$ cat config.mk
export PLATFORM = asap7
export DESIGN_NAME = arctic_sequencer_flat
export DESIGN_NICKNAME = d
export VERILOG_FILES = /design/src/rtl/arctic_pkg.sv /design/src/rtl/arctic_if.sv /design/src/rtl/arctic_lfsr.sv /design/src/rtl/arctic_sequencer.sv /design/src/flat_wrapper.sv
export SDC_FILE = /design/constraint.sdc
export NUM_CORES = 1
export LEC_CHECK = 0
export ABC_AREA = 1
export BUFFER_PORTS_ARGS = -buffer_cell BUFx4_ASAP7_75t_R
export CAP_MARGIN = 5
export CORE_MARGIN = 1.5
export CORE_UTILIZATION = 40
export CORNER = BC
export DETAILED_ROUTE_END_ITERATION = 8
export RECOVER_POWER = 50
export SKIP_CTS_REPAIR_TIMING = 1
export SYNTH_ARGS = -nofsm -noshare
export SYNTH_HDL_FRONTEND = slang
export SYNTH_SLANG_ARGS = --single-unit
$ cat constraint.sdc
# times in ps, capacitances in fF
create_clock -name clk -period 190 [get_ports clk]
set_input_delay 9.5 -clock clk [delete_from_list [all_inputs] [get_ports clk]]
set_output_delay 9.5 -clock clk [all_outputs]
set_load 2 [all_outputs]
$ cat src/rtl/arctic_pkg.sv
// Shared types and defaults for the Arctic Circle sequencer and node grid.
package arctic_pkg;

  localparam int unsigned DEF_RND_W  = 16;
  localparam int unsigned DEF_LFSR_W = 16;
  localparam int unsigned DEF_SETTLE = 4;
  localparam int unsigned DEF_ORD_W  = 4;

  // Default Galois feedback mask (x^16 + x^14 + x^13 + x^11 + 1).
  localparam logic [15:0] DEF_TAPS = 16'hB400;

  // Sequencer FSM states.
  typedef enum logic [2:0] {
    ST_IDLE   = 3'd0,
    ST_CLEAR  = 3'd1,
    ST_SETTLE = 3'd2,
    ST_LATCH  = 3'd3,
    ST_FIN    = 3'd4
  } seq_state_e;

  // Node direction bit positions shared by node_arctic and the grid.
  typedef enum logic [1:0] {
    DIR_N = 2'd0,
    DIR_E = 2'd1,
    DIR_S = 2'd2,
    DIR_W = 2'd3
  } dir_e;

endpackage

$ cat src/rtl/arctic_if.sv
// Control/status bundle between the I/O wrapper (master) and the sequencer (slave).
interface arctic_if
  import arctic_pkg::*;
#(
  parameter int unsigned RND_W  = DEF_RND_W,
  parameter int unsigned LFSR_W = DEF_LFSR_W,
  parameter int unsigned ORD_W  = DEF_ORD_W
);

  logic              start;
  logic              abort;
  logic              hold;
  logic [ORD_W-1:0]  order;
  logic              seed_ld;
  logic [LFSR_W-1:0] seed;
  logic [RND_W-1:0]  rnd_bus;
  logic              grid_clr;
  logic              grid_we;
  logic              busy;
  logic              done;
  logic [ORD_W-1:0]  iter;

  modport master (
    output start, abort, hold, order, seed_ld, seed,
    input  rnd_bus, grid_clr, grid_we, busy, done, iter
  );

  modport slave (
    input  start, abort, hold, order, seed_ld, seed,
    output rnd_bus, grid_clr, grid_we, busy, done, iter
  );

endinterface

$ cat src/rtl/arctic_lfsr.sv
// Galois LFSR with synchronous load, step enable and a zero-lock guard on load.
module arctic_lfsr #(
  parameter int unsigned       LFSR_W = 16,
  parameter logic [LFSR_W-1:0] TAPS   = 16'hB400
)(
  input  logic              clk,
  input  logic              rst_n,
  input  logic              load,
  input  logic              step,
  input  logic [LFSR_W-1:0] seed,
  output logic [LFSR_W-1:0] q
);

  logic [LFSR_W-1:0] lfsr_q;
  logic [LFSR_W-1:0] lfsr_d;

  // Load wins over step; an all-zero seed would lock the register, so it becomes 1.
  always_comb begin
    lfsr_d = lfsr_q;
    if (load) begin
      lfsr_d = (seed == '0) ? LFSR_W'(1) : seed;
    end else if (step) begin
      lfsr_d = (lfsr_q >> 1) ^ (lfsr_q[0] ? TAPS : '0);
    end
  end

  // LFSR register.
  always_ff @(posedge clk or negedge rst_n) begin
    if (!rst_n) begin
      lfsr_q <= LFSR_W'(1);
    end else begin
      lfsr_q <= lfsr_d;
    end
  end

  assign q = lfsr_q;

endmodule

$ cat src/rtl/arctic_sequencer.sv
// Steps the node_arctic grid through an Arctic Circle run: clear, then per
// iteration settle with stable random bits, latch, and advance the LFSR.
module arctic_sequencer
  import arctic_pkg::*;
#(
  parameter int unsigned       RND_W  = DEF_RND_W,
  parameter int unsigned       LFSR_W = DEF_LFSR_W,
  parameter logic [LFSR_W-1:0] TAPS   = LFSR_W'(DEF_TAPS),
  parameter int unsigned       SETTLE = DEF_SETTLE,
  parameter int unsigned       ORD_W  = DEF_ORD_W
)(
  input logic     clk,
  input logic     rst_n,
  arctic_if.slave bus
);

  // Counter only ever holds SETTLE-1 down to 0.
  localparam int unsigned      CNT_W      = (SETTLE > 1) ? $clog2(SETTLE) : 1;
  localparam logic [CNT_W-1:0] CNT_RELOAD = CNT_W'(SETTLE - 1);

  seq_state_e        state_q, state_d;
  logic [CNT_W-1:0]  cnt_q, cnt_d;
  logic [ORD_W-1:0]  iter_q, iter_d;
  logic [ORD_W-1:0]  order_q, order_d;
  logic [ORD_W-1:0]  iter_inc;
  logic              grid_clr_q, grid_clr_d;
  logic              grid_we_q, grid_we_d;
  logic              busy_q, busy_d;
  logic              done_q, done_d;
  logic              lfsr_ld_c;
  logic              lfsr_step_c;
  logic [LFSR_W-1:0] lfsr_q;

  assign iter_inc = iter_q + ORD_W'(1);

  arctic_lfsr #(
    .LFSR_W (LFSR_W),
    .TAPS   (TAPS)
  ) u_lfsr (
    .clk   (clk),
    .rst_n (rst_n),
    .load  (lfsr_ld_c),
    .step  (lfsr_step_c),
    .seed  (bus.seed),
    .q     (lfsr_q)
  );

  // Next-state, counters and registered-output decode; abort overrides everything.
  always_comb begin
    state_d     = state_q;
    cnt_d       = cnt_q;
    iter_d      = iter_q;
    order_d     = order_q;
    lfsr_ld_c   = 1'b0;
    lfsr_step_c = 1'b0;
    grid_clr_d  = 1'b0;
    grid_we_d   = 1'b0;
    busy_d      = 1'b0;
    done_d      = 1'b0;

    unique case (state_q)
      ST_IDLE: begin
        lfsr_ld_c = bus.seed_ld;
        if (bus.start) begin
          order_d = bus.order;
          iter_d  = '0;
          state_d = ST_CLEAR;
        end
      end
      ST_CLEAR: begin
        if (order_q == '0) begin
          state_d = ST_FIN;
        end else begin
          state_d = ST_SETTLE;
          cnt_d   = CNT_RELOAD;
        end
      end
      ST_SETTLE: begin
        if (!bus.hold) begin
          if (cnt_q == '0) begin
            state_d = ST_LATCH;
          end else begin
            cnt_d = cnt_q - CNT_W'(1);
          end
        end
      end
      ST_LATCH: begin
        lfsr_step_c = 1'b1;
        iter_d      = iter_inc;
        if (iter_inc == order_q) begin
          state_d = ST_FIN;
        end else begin
          state_d = ST_SETTLE;
          cnt_d   = CNT_RELOAD;
        end
      end
      ST_FIN: begin
        state_d = ST_IDLE;
      end
      default: begin
        state_d = ST_IDLE;
      end
    endcase

    if ((state_q != ST_IDLE) && bus.abort) begin
      state_d     = ST_IDLE;
      cnt_d       = cnt_q;
      iter_d      = iter_q;
      lfsr_step_c = 1'b0;
    end

    grid_clr_d = (state_d == ST_CLEAR);
    grid_we_d  = (state_d == ST_LATCH);
    done_d     = (state_d == ST_FIN);
    busy_d     = (state_d != ST_IDLE);
  end

  // State, counters and output registers.
  always_ff @(posedge clk or negedge rst_n) begin
    if (!rst_n) begin
      state_q    <= ST_IDLE;
      cnt_q      <= '0;
      iter_q     <= '0;
      order_q    <= '0;
      grid_clr_q <= 1'b0;
      grid_we_q  <= 1'b0;
      busy_q     <= 1'b0;
      done_q     <= 1'b0;
    end else begin
      state_q    <= state_d;
      cnt_q      <= cnt_d;
      iter_q     <= iter_d;
      order_q    <= order_d;
      grid_clr_q <= grid_clr_d;
      grid_we_q  <= grid_we_d;
      busy_q     <= busy_d;
      done_q     <= done_d;
    end
  end

  assign bus.rnd_bus  = lfsr_q[RND_W-1:0];
  assign bus.grid_clr = grid_clr_q;
  assign bus.grid_we  = grid_we_q;
  assign bus.busy     = busy_q;
  assign bus.done     = done_q;
  assign bus.iter     = iter_q;

endmodule
$ cat src/flat_wrapper.sv
// flat-port wrapper written by rule: the top's interface ports become plain ports
module arctic_sequencer_flat import arctic_pkg::*;
#(
  parameter int unsigned       RND_W  = DEF_RND_W,
  parameter int unsigned       LFSR_W = DEF_LFSR_W,
  parameter logic [LFSR_W-1:0] TAPS   = LFSR_W'(DEF_TAPS),
  parameter int unsigned       SETTLE = DEF_SETTLE,
  parameter int unsigned       ORD_W  = DEF_ORD_W
)
  (clk, rst_n, bus_start, bus_abort, bus_hold, bus_order, bus_seed_ld, bus_seed, bus_rnd_bus, bus_grid_clr, bus_grid_we, bus_busy, bus_done, bus_iter);
  arctic_if #(.RND_W(RND_W), .LFSR_W(LFSR_W), .ORD_W(ORD_W)) bus_i ();
  input logic clk;
  input logic rst_n;
  input wire logic [$bits(bus_i.start)-1:0] bus_start;
  input wire logic [$bits(bus_i.abort)-1:0] bus_abort;
  input wire logic [$bits(bus_i.hold)-1:0] bus_hold;
  input wire logic [$bits(bus_i.order)-1:0] bus_order;
  input wire logic [$bits(bus_i.seed_ld)-1:0] bus_seed_ld;
  input wire logic [$bits(bus_i.seed)-1:0] bus_seed;
  output wire logic [$bits(bus_i.rnd_bus)-1:0] bus_rnd_bus;
  output wire logic [$bits(bus_i.grid_clr)-1:0] bus_grid_clr;
  output wire logic [$bits(bus_i.grid_we)-1:0] bus_grid_we;
  output wire logic [$bits(bus_i.busy)-1:0] bus_busy;
  output wire logic [$bits(bus_i.done)-1:0] bus_done;
  output wire logic [$bits(bus_i.iter)-1:0] bus_iter;
  assign bus_i.start = bus_start;
  assign bus_i.abort = bus_abort;
  assign bus_i.hold = bus_hold;
  assign bus_i.order = bus_order;
  assign bus_i.seed_ld = bus_seed_ld;
  assign bus_i.seed = bus_seed;
  assign bus_rnd_bus = bus_i.rnd_bus;
  assign bus_grid_clr = bus_i.grid_clr;
  assign bus_grid_we = bus_i.grid_we;
  assign bus_busy = bus_i.busy;
  assign bus_done = bus_i.done;
  assign bus_iter = bus_i.iter;
  arctic_sequencer #(.RND_W(RND_W), .LFSR_W(LFSR_W), .TAPS(TAPS), .SETTLE(SETTLE), .ORD_W(ORD_W)) u_core (.clk(clk), .rst_n(rst_n), .bus(bus_i));
endmodule
==> out/results.md, run 1 <==
## Status
• status: finished, violations left
• violations in the final reports: negative setup slack

## Placed design
• placer congestion estimate: 0.550
• total of buffers placed on input and output ports: 49
• Placed Cells: 377
• Setup WS pre-CTS: -7.83 ps
• placement-stage cell area: 39.7 µm²
• HPWL after detailed placement: 519 µm

## Synthesis
• synthesized netlist cell count: 215
• Area contributors post-synth: DFFASRHQNx1_ASAP7_75t_R, AO221x1_ASAP7_75t_R, AND3x1_ASAP7_75t_R
• fraction of the yosys area taken by sequential cells: 40.9%
• most frequently used cell type in the post-synthesis netlist: INVx1_ASAP7_75t_R
• Unique masters post-synth: 34
• post-synth top area cell: DFFASRHQNx1_ASAP7_75t_R
• commonest cells in the netlist: INVx1_ASAP7_75t_R, DFFASRHQNx1_ASAP7_75t_R, AND3x1_ASAP7_75t_R, AO221x1_ASAP7_75t_R
• number of warnings issued by yosys: 1
• proportion of synthesized flip-flops having asynchronous set or reset: 100%
• flop and latch count out of synthesis: 32
• Yosys top cell area share: 40.9%
• top flip-flop cell by instance count after synthesis: DFFASRHQNx1_ASAP7_75t_R
• post-synth design cell area: 29.7 µm²
• post-synthesis average cell area: 0.138 µm²

## Clocking
• maximum level of the CTS H-tree: 2
• number of clock buffers inserted by TritonCTS: 5
• number of buffers on the longest clock path: 2
• sink count of the clock tree: 32
• clock slew seen by the registers of the worst setup and hold paths: 23 ps
• TritonCTS clock tree: done
• clock latency reported for the late side of the worst-skew pair: 37 ps
• root buffer selected by CTS: BUFx2_ASAP7_75t_R

## GRT
• GRT busiest layer: M2
• global-route track usage on M4: 3.17%
• total gr overflow: 0
• total track usage: 5.75%
• vias in the first global route: 2,149
• GR Util M3: 11.1%
• M2 Usage GRT: 12.4%
• pin count of the biggest net entering global routing: 33
• first-pass GRT wire length: 1020 µm

## Power and ir drop
• overall power after layout: 1.64 mW
• Power per Cell Area: 38,100 nW/µm²
• leakage power: 23.1 nW
• worst voltage drop across the vdd grid: 8.29 mV

## STA
• Final Max Tran Viols: 0
• final setup violating endpoints: 5
• setup repair after global routing missed its margin: true
• hold slack final: 1.38 ps
• Max Clk Rate: 5.01 GHz
• final setup TNS: -37.4 ps
• count of final hold-check violations: 0
• Final min period: 199 ps
• Post-Route Skew: 3.29 ps
• slew margin rel.: 67.0%
• worst-margin pin slew: 106 ps
• least setup slack across all paths after layout: -9.49 ps
• final clock period utilization by the worst path: 105%

## Drt
• total number of vias: 2,428
• detailed-router iteration count before antenna repair: 4
• average detailed-routed wire length per instance: 1.60 µm
• detailed-route wire length: 672 µm
• number of nets with antenna violations after detailed routing: 0
• via density per instance: 5.78
• DRC violation count after routing: 0
• violation count after the first detailed-route iteration: 74

## Worst setup path
• required arrival time at the worst endpoint: 214 ps
• biggest fanout along the worst timing path: 4
• arrival time at the worst endpoint: 223 ps
• startpoint class of the critical path: flop
• Worst setup EP type: flop
• type of the worst setup path: flop to flop

## Floorplan
• die area: 135 µm²
• starting density of the core: 41.3%
• I/O pins: 50
• placement row count: 31
• Die H: 11.6 µm
• placeable core area: 71.9 µm²
• width of the die: 11.6 µm

## Cells and area
• footprint of the multi-input gates: 14.5 µm²
• total of fill cells in the finished design: 420
• utilization after layout: 60.0%
• number of non-filler instances in the completed layout: 420
• final design instance area without fill: 43.1 µm²
• synthesis-to-layout area growth: 45.1%
• flip-flop and latch area: 12.1 µm²
• share of post-route cells with drive strength above 1: 43.0%
• final antenna diode count: 0
• post-layout net count: 384

## Flow run
• Max Cap Violations: 0

## Hold path
• min-delay worst type: primary input to flop

-- metal layers --
metal  up-vias  wire length [µm]
M3         121               323
M5           0                21
M4          24                74
M7           -                 0
M6           0                 0
M2        1318               253
M1         965                 -
-- area by class of cell --
cell class              instances  area share, %
well taps                      62           4.20
flip-flops and latches         32           28.2
multi-input cells             127           33.7
clock buffers                   7           1.66
tie cells                      32           3.25
repair buffers                113           23.9
inverters                      47           5.14
-- placed cells by master (no fill, tap or decap), drive strengths merged, types with 5 or more instances in the layout --
master	n
DFFASRHQN	32
AND3	25
XOR2	5
AO21	11
NAND3	6
INV	47
NOR2	14
AOI21	8
NAND2	17
OAI21	8
BUF	120
AND2	5
AO221	14
TIEHI	32
-- critical path, stage by stage (launching register included) --
cell and delay (ps):
DFFASRHQNx1_ASAP7_75t_R 60, BUFx3_ASAP7_75t_R 21, XNOR2x2_ASAP7_75t_R 27, NAND2x1_ASAP7_75t_R 9
AOI21x1_ASAP7_75t_R 9, NAND2x1_ASAP7_75t_R 11, NOR2x1_ASAP7_75t_R 12, OAI21x1_ASAP7_75t_R 14
AOI21x1_ASAP7_75t_R 12, NAND2x2_ASAP7_75t_R 10
-- report_power, final --
part	switching (mW)	total [mW]	internal, mW
Sequential	0.0736	0.462	0.388
Combinational	0.495	1.01	0.520
Clock	0.0845	0.167	0.0826
-- kinds of logic (layout without fill, tap and decap cells) --
logic type / count (synthesis) / after routing / share of synthesized area (%)
AO/OA/AOI/OAI: 45 / 45 / 18.4
XOR/XNOR: 6 / 6 / 3.24
buffers and inverters: 55 / 167 / 10.1
flip-flops: 32 / 32 / 40.9
other: 1 / 32 / 0.147
AND/OR/NAND/NOR: 76 / 76 / 27.3
-- state kept, by name, summed over array words and instances, names as in the netlist --
register / count
u_core.u_lfsr.q: 16
u_core.bus.iter: 4
u_core.order_q: 4
u_core.cnt_q: 2
u_core.state_q: 2
u_core.bus.busy: 1
u_core.bus.done: 1
u_core.bus.grid_clr: 1
u_core.bus.grid_we: 1
-- worst paths after layout --
kind,from,to,slack [ps],depth (start not counted)
setup / recovery,u_core.bus.iter[1],u_core.bus.busy,-9,9
hold / removal,bus_seed[6],u_core.u_lfsr.q[6],1,3
setup reg to reg,u_core.bus.iter[1],u_core.bus.busy,-9,9
hold reg to reg,u_core.u_lfsr.q[1],u_core.u_lfsr.q[0],48,2
max in group asynchronous,rst_n,u_core.bus.iter[1],127,5
min in group asynchronous,rst_n,u_core.u_lfsr.q[0],10,5
No activity file was read; power rests on OpenSTA's default activity.
==> run 2: changes to the inputs <==
--- a/config.mk
+++ b/config.mk
@@ -8,12 +8,12 @@
 export ABC_AREA = 1
 export BUFFER_PORTS_ARGS = -buffer_cell BUFx4_ASAP7_75t_R
 export CAP_MARGIN = 5
+export CORE_ASPECT_RATIO = 1.5
 export CORE_MARGIN = 1.5
 export CORE_UTILIZATION = 40
 export CORNER = BC
 export DETAILED_ROUTE_END_ITERATION = 8
 export RECOVER_POWER = 50
-export SKIP_CTS_REPAIR_TIMING = 1
 export SYNTH_ARGS = -nofsm -noshare
 export SYNTH_HDL_FRONTEND = slang
 export SYNTH_SLANG_ARGS = --single-unit
==> run 2 against run 1 <==
The run still ends with negative setup slack unresolved. Sequential power barely moved. Combinational power fell by 7%. Worst hold slack better by 0.38 ps. Clock skew increased by 0.12 ps. Critical path depth increased by 1. Power is 4.0% lower. First-iteration DRC count down 61%. Global-route usage rose by 0.67 points. Cell area decreased by 1.3%. Critical path type unchanged.
==> out/results.md, run 2 (synthesis results as in run 1) <==
## STA
• setup repair after global routing missed its margin: true
• Post-Route Skew: 3.41 ps
• count of final hold-check violations: 0
• final setup violating endpoints: 2
• Final Max Tran Viols: 0
• least setup slack across all paths after layout: -2.19 ps
• worst-margin pin slew: 105 ps
• final clock period utilization by the worst path: 101%
• Final min period: 192 ps
• slew margin rel.: 67.3%
• Max Clk Rate: 5.20 GHz

## Drt
• detailed-route wire length: 698 µm
• violation count after the first detailed-route iteration: 29
• via density per instance: 5.60
• M4 layer wire length in the routed design: 54 µm
• M2 Routed Length: 235 µm
• total number of vias: 2,380
• average detailed-routed wire length per instance: 1.64 µm
• top metal layer carrying routed signals: M5
• detailed-router iteration count before antenna repair: 3
• M3 Routed Length: 383 µm
• DRC violation count after routing: 0
• number of nets with antenna violations after detailed routing: 0

## Floorplan
• starting density of the core: 41.2%
• width of the die: 10.0 µm
• Die H: 13.6 µm
• placeable core area: 72.0 µm²
• I/O pins: 50
• placement row count: 38
• die area: 136 µm²

## GRT
• total track usage: 6.42%
• pin count of the biggest net entering global routing: 33
• first-pass GRT wire length: 1110 µm
• vias in the first global route: 2,318
• total gr overflow: 0

## Worst setup path
• arrival time at the worst endpoint: 218 ps
• startpoint class of the critical path: flop
• type of the worst setup path: flop to flop
• required arrival time at the worst endpoint: 216 ps
• Worst setup EP type: flop
• biggest fanout along the worst timing path: 6

## Power and ir drop
• Clk pwr share: 11.0%
• Power per Cell Area: 37,100 nW/µm²
• leakage power: 22.3 nW
• cell internal pwr: 930 µW
• worst voltage drop across the vdd grid: 7.45 mV
• Comb power frac: 59.6%
• Sequential Power Share: 29.4%
• switching power summed over all nets: 648 µW
• switching power as a share of total power: 41.1%

## Clocking
• root buffer selected by CTS: BUFx2_ASAP7_75t_R
• TritonCTS clock tree: done
• sink count of the clock tree: 32
• number of buffers on the longest clock path: 2
• clock slew seen by the registers of the worst setup and hold paths: 25 ps
• maximum level of the CTS H-tree: 2
• clock latency reported for the late side of the worst-skew pair: 39 ps
• number of clock buffers inserted by TritonCTS: 5

## Placed design
• placer congestion estimate: 0.556
• total of buffers placed on input and output ports: 49
• Placed Cells: 376
• HPWL after detailed placement: 535 µm

## Status
• status: finished, violations left
• violations in the final reports: negative setup slack

## Flow run
• Max Cap Violations: 0

## Cells and area
• most frequent cells in the layout: BUFx4_ASAP7_75t_R, BUFx2_ASAP7_75t_R, INVx1_ASAP7_75t_R, DFFASRHQNx1_ASAP7_75t_R, TIEHIx1_ASAP7_75t_R
• utilization after layout: 59.1%
• synthesis-to-layout area growth: 43.3%
• number of non-filler instances in the completed layout: 425
• post-layout net count: 374
• max FFs per register: 16
• share of post-route cells with drive strength above 1: 41.8%
• leading cell type in the layout, fill and taps excluded: BUFx4_ASAP7_75t_R
• final antenna diode count: 0

## Hold path
• min-delay worst type: primary input to flop

-- run 2: cell type report --
class,count,area [µm²]
multi-input combinational,127,14.5
inverter,47,2.22
tie,32,1.40
timing repair buffer,103,9.32
clock inverter,1,0.0729
clock buffer,7,0.671
tap,76,2.22
sequential,32,12.1
fill,429,29.5
-- run 2: metal layers --
metal	track usage, %	up-vias
M6	0	0
M5	2.08	0
M7	0	-
M1	-	946
M3	14.7	100
M2	11.5	1307
M4	2.81	27
-- run 2: worst paths after layout --
check,end,slack (ps),cells after the start,start
worst max-delay path,u_core.bus.busy,-2,10,u_core.bus.iter[1]
worst min-delay path,u_core.u_lfsr.q[15],2,3,bus_seed_ld
worst max register to register,u_core.bus.busy,-2,10,u_core.bus.iter[1]
worst min register to register,u_core.u_lfsr.q[12],52,2,u_core.u_lfsr.q[12]
max in group asynchronous,u_core.u_lfsr.q[0],131,3,rst_n
min in group asynchronous,u_core.bus.grid_we,15,3,rst_n
-- run 2: metrics by stage --
stage | hold WS [ps] | TNS, ps | area (µm²) | setup slack, ps | total power, mW
final | 1.76 | -2.79 | 42.5 | -2.19 | 1.58
after global routing | 0.0153 | -50.1 | 42.5 | -11.3 | 1.64
after CTS | 0.0233 | -5.02 | 41.6 | -3.55 | 1.58
after detailed placement | 21.1 | -9.29 | 38.7 | -7.26 | 1.39
after global placement | 20.2 | -3.61 | 38.7 | -2.42 | 1.39
after floorplan | -16.3 | 0 | 31.0 | 6.15 | 1.15
-- run 2: worst max-delay path, stage by stage, from the launching register on --
cell                     delay, ps
DFFASRHQNx1_ASAP7_75t_R         46
BUFx6f_ASAP7_75t_R              19
NOR2x2_ASAP7_75t_R              11
NAND2x2_ASAP7_75t_R             14
NAND2x2_ASAP7_75t_R             16
AOI21x1_ASAP7_75t_R              9
NOR2x1_ASAP7_75t_R              10
NAND2x1_ASAP7_75t_R              8
OAI21x1_ASAP7_75t_R             17
NAND2x1_ASAP7_75t_R             16
NAND2x2_ASAP7_75t_R              9
-- run 2: power by group through the flow --
stage / Combinational [mW] / Clock, mW / Sequential, mW
finish: 0.941 / 0.173 / 0.464
global route: 0.989 / 0.181 / 0.471
CTS: 0.938 / 0.175 / 0.465
detailed placement: 0.920 / 0 / 0.473
global placement: 0.917 / 0 / 0.472
floorplan: 0.683 / 0 / 0.465
-- run 2: what timing repair did --
action,in CTS,in global routing
resized for setup,1,0
hold endpoints to repair,53,10
endpoints found under the setup margin,16,6
setup buffers,3,2
hold buffers,26,10
pin swaps,7,6
==> run 3: changes to the inputs <==
==> constraint.sdc (replaced) <==
# times in ps, capacitances in fF
create_clock -name clk -period 230 [get_ports clk]
set_input_delay 11.5 -clock clk [delete_from_list [all_inputs] [get_ports clk]]
set_output_delay 11.5 -clock clk [all_outputs]
set_load 2 [all_outputs]
==> run 3 against run 2 <==
The flow now finishes without violations. Largest cell class unchanged. Cell area shrank 5.3%. Critical path depth shrank 1. Final cell count shrank 5.9%. Sequential power shrank 15%. Core utilization shrank 3.1 points. Via count shrank 6.1%. Die area is the same. Register-to-register slack gained 18 ps. First-iteration DRC count grew 14%. Routed wire length shrank 8.5%. Clock power shrank 24%. Highest routed layer unchanged.
==> out/results.md, run 3 (synthesis results as in run 1) <==
## Status
• status: complete, no violations

## Worst setup path
• Slowest-stage cell, CP: DFFASRHQNx1_ASAP7_75t_R
• startpoint class of the critical path: flop
• required arrival time at the worst endpoint: 255 ps
• Worst setup EP type: flop
• Worst Path Buf+Inv: 1
• arrival time at the worst endpoint: 239 ps
• Critical Path Max Stage Delay: 72 ps
• Crit. path cell count: 9
• cell-by-cell listing of the critical path: OAI21x1 -> INVx2 -> OAI21x1 -> NAND2x1 -> NOR2x1 -> NAND2x1 -> OAI21x1 -> NAND2x1 -> NAND2x2
• kind of cell with the highest combined delay on the critical path: flip-flops
• biggest fanout along the worst timing path: 8
• type of the worst setup path: flop to flop
• Register-to-Register Path Depth: 9

## STA
• final setup TNS: 0 ps
• worst-margin pin slew: 101 ps
• Final min period: 214 ps
• Max Clk Rate: 4.66 GHz
• hold slack final: 1.92 ps
• count of final hold-check violations: 0
• final setup violating endpoints: 0
• Final Max Tran Viols: 0
• setup repair after global routing missed its margin: false
• slew margin rel.: 68.5%
• Post-Route Skew: 2.72 ps
• final clock period utilization by the worst path: 93.2%

## Placed design
• total of buffers placed on input and output ports: 49
• HPWL after detailed placement: 499 µm
• placer congestion estimate: 0.549
• Placed Cells: 365

## Cells and area
• max FFs per register: 16
• total of fill cells in the finished design: 392
• number of non-filler instances in the completed layout: 400
• share of post-route cells with drive strength above 1: 37.0%
• most frequent cells in the layout: BUFx4_ASAP7_75t_R, INVx1_ASAP7_75t_R, BUFx2_ASAP7_75t_R, DFFASRHQNx1_ASAP7_75t_R, TIEHIx1_ASAP7_75t_R
• post-layout net count: 349
• synthesis-to-layout area growth: 35.8%
• leading cell type in the layout, fill and taps excluded: BUFx4_ASAP7_75t_R
• final antenna diode count: 0

## Power and ir drop
• Comb power frac: 57.5%
• Power per Cell Area: 30,800 nW/µm²
• worst voltage drop across the vdd grid: 5.26 mV
• cell internal pwr: 723 µW
• Clk pwr share: 10.6%
• switching power as a share of total power: 41.8%
• Sequential Power Share: 31.9%
• leakage power: 19.8 nW
• switching power summed over all nets: 519 µW

## GRT
• pin count of the biggest net entering global routing: 32
• vias in the first global route: 2,225
• global-route track usage on M4: 2.90%
• first-pass GRT wire length: 1040 µm
• total track usage: 5.99%
• M2 Usage GRT: 11.3%
• GR Util M3: 12.8%
• total gr overflow: 0
• GRT busiest layer: M3

## Drt
• number of nets with antenna violations after detailed routing: 0
• total number of vias: 2,236
• detailed-route wire length: 639 µm
• DRC violation count after routing: 0
• M2 Routed Length: 227 µm
• M4 layer wire length in the routed design: 63 µm
• via density per instance: 5.59
• violation count after the first detailed-route iteration: 33
• average detailed-routed wire length per instance: 1.60 µm
• M3 Routed Length: 327 µm
• detailed-router iteration count before antenna repair: 4

## Floorplan
• I/O pins: 50
• width of the die: 10.0 µm
• placeable core area: 72.0 µm²
• placement row count: 38
• die area: 136 µm²
• Die H: 13.6 µm
• starting density of the core: 41.2%

## Clocking
• clock latency reported for the late side of the worst-skew pair: 38 ps
• number of buffers on the longest clock path: 2
• sink count of the clock tree: 32
• clock slew seen by the registers of the worst setup and hold paths: 22 ps
• Setup Buffers After CTS: 0
• Hold-fix buffers, CTS: 25
• number of clock buffers inserted by TritonCTS: 5
• maximum level of the CTS H-tree: 2
• root buffer selected by CTS: BUFx2_ASAP7_75t_R
• post-CTS resize count: 0
• TritonCTS clock tree: done

## Hold path
• Hold Crit Depth: 4
• min-delay worst type: primary input to flop

## Flow run
• Max Cap Violations: 0

run 3: cell type report:
| cell class | count | area (µm²) | area share (%) |
|---|---|---|---|
| repair buffers | 78 | 7.14 | 17.7 |
| multi-input cells | 127 | 14.5 | 36.0 |
| well taps | 76 | 2.22 | 5.50 |
| inverters | 47 | 2.22 | 5.50 |
| clock buffers | 8 | 0.685 | 1.70 |
| tie cells | 32 | 1.40 | 3.47 |
| flip-flops and latches | 32 | 12.1 | 30.1 |
run 3: path summary, 6_finish.rpt:
| kind | from | endpoint | slack, ps |
|---|---|---|---|
| worst max-delay path | u_core.bus.iter[0] | u_core.bus.busy | 16 |
| worst min-delay path | bus_seed[0] | u_core.u_lfsr.q[0] | 2 |
| worst max register to register | u_core.bus.iter[0] | u_core.bus.busy | 16 |
| worst min register to register | u_core.u_lfsr.q[1] | u_core.u_lfsr.q[0] | 49 |
| max in group asynchronous | rst_n | u_core.bus.iter[0] | 168 |
| min in group asynchronous | rst_n | u_core.u_lfsr.q[0] | 12 |
run 3: power by group through the flow:
stage	Combinational, mW	Clock [mW]	Sequential (mW)
6_report	0.714	0.132	0.396
5_1_grt	0.751	0.141	0.403
4_1_cts	0.721	0.135	0.397
3_5_place_dp	0.709	0	0.403
3_3_place_gp	0.710	0	0.403
2_1_floorplan	0.564	0	0.384
run 3: tightest hold or removal path, stage by stage:
cell and delay, ps:
BUFx2_ASAP7_75t_R 10, BUFx4_ASAP7_75t_R 17, AOI211x1_ASAP7_75t_R 8, OAI22x1_ASAP7_75t_R 7
run 3: routing by layer:
| layer | part of all wire [%] | vias up |
|---|---|---|
| M3 | 51 | 120 |
| M6 | 0 | 0 |
| M7 | 0 | - |
| M5 | 3.1 | 0 |
| M1 | - | 896 |
| M2 | 36 | 1197 |
| M4 | 9.9 | 23 |
run 3: per-stage QoR:
stage	utilization (%)	total power, mW	worst slack (ps)	area [µm²]
3_3_place_gp	52.3	1.11	22.1	37.6
5_1_grt	56.0	1.29	3.39	40.3
6_report	56.0	1.24	15.6	40.3
2_1_floorplan	-	0.948	46.1	31.0
3_5_place_dp	52.3	1.11	18.5	37.6
4_1_cts	55.7	1.25	13.9	40.2
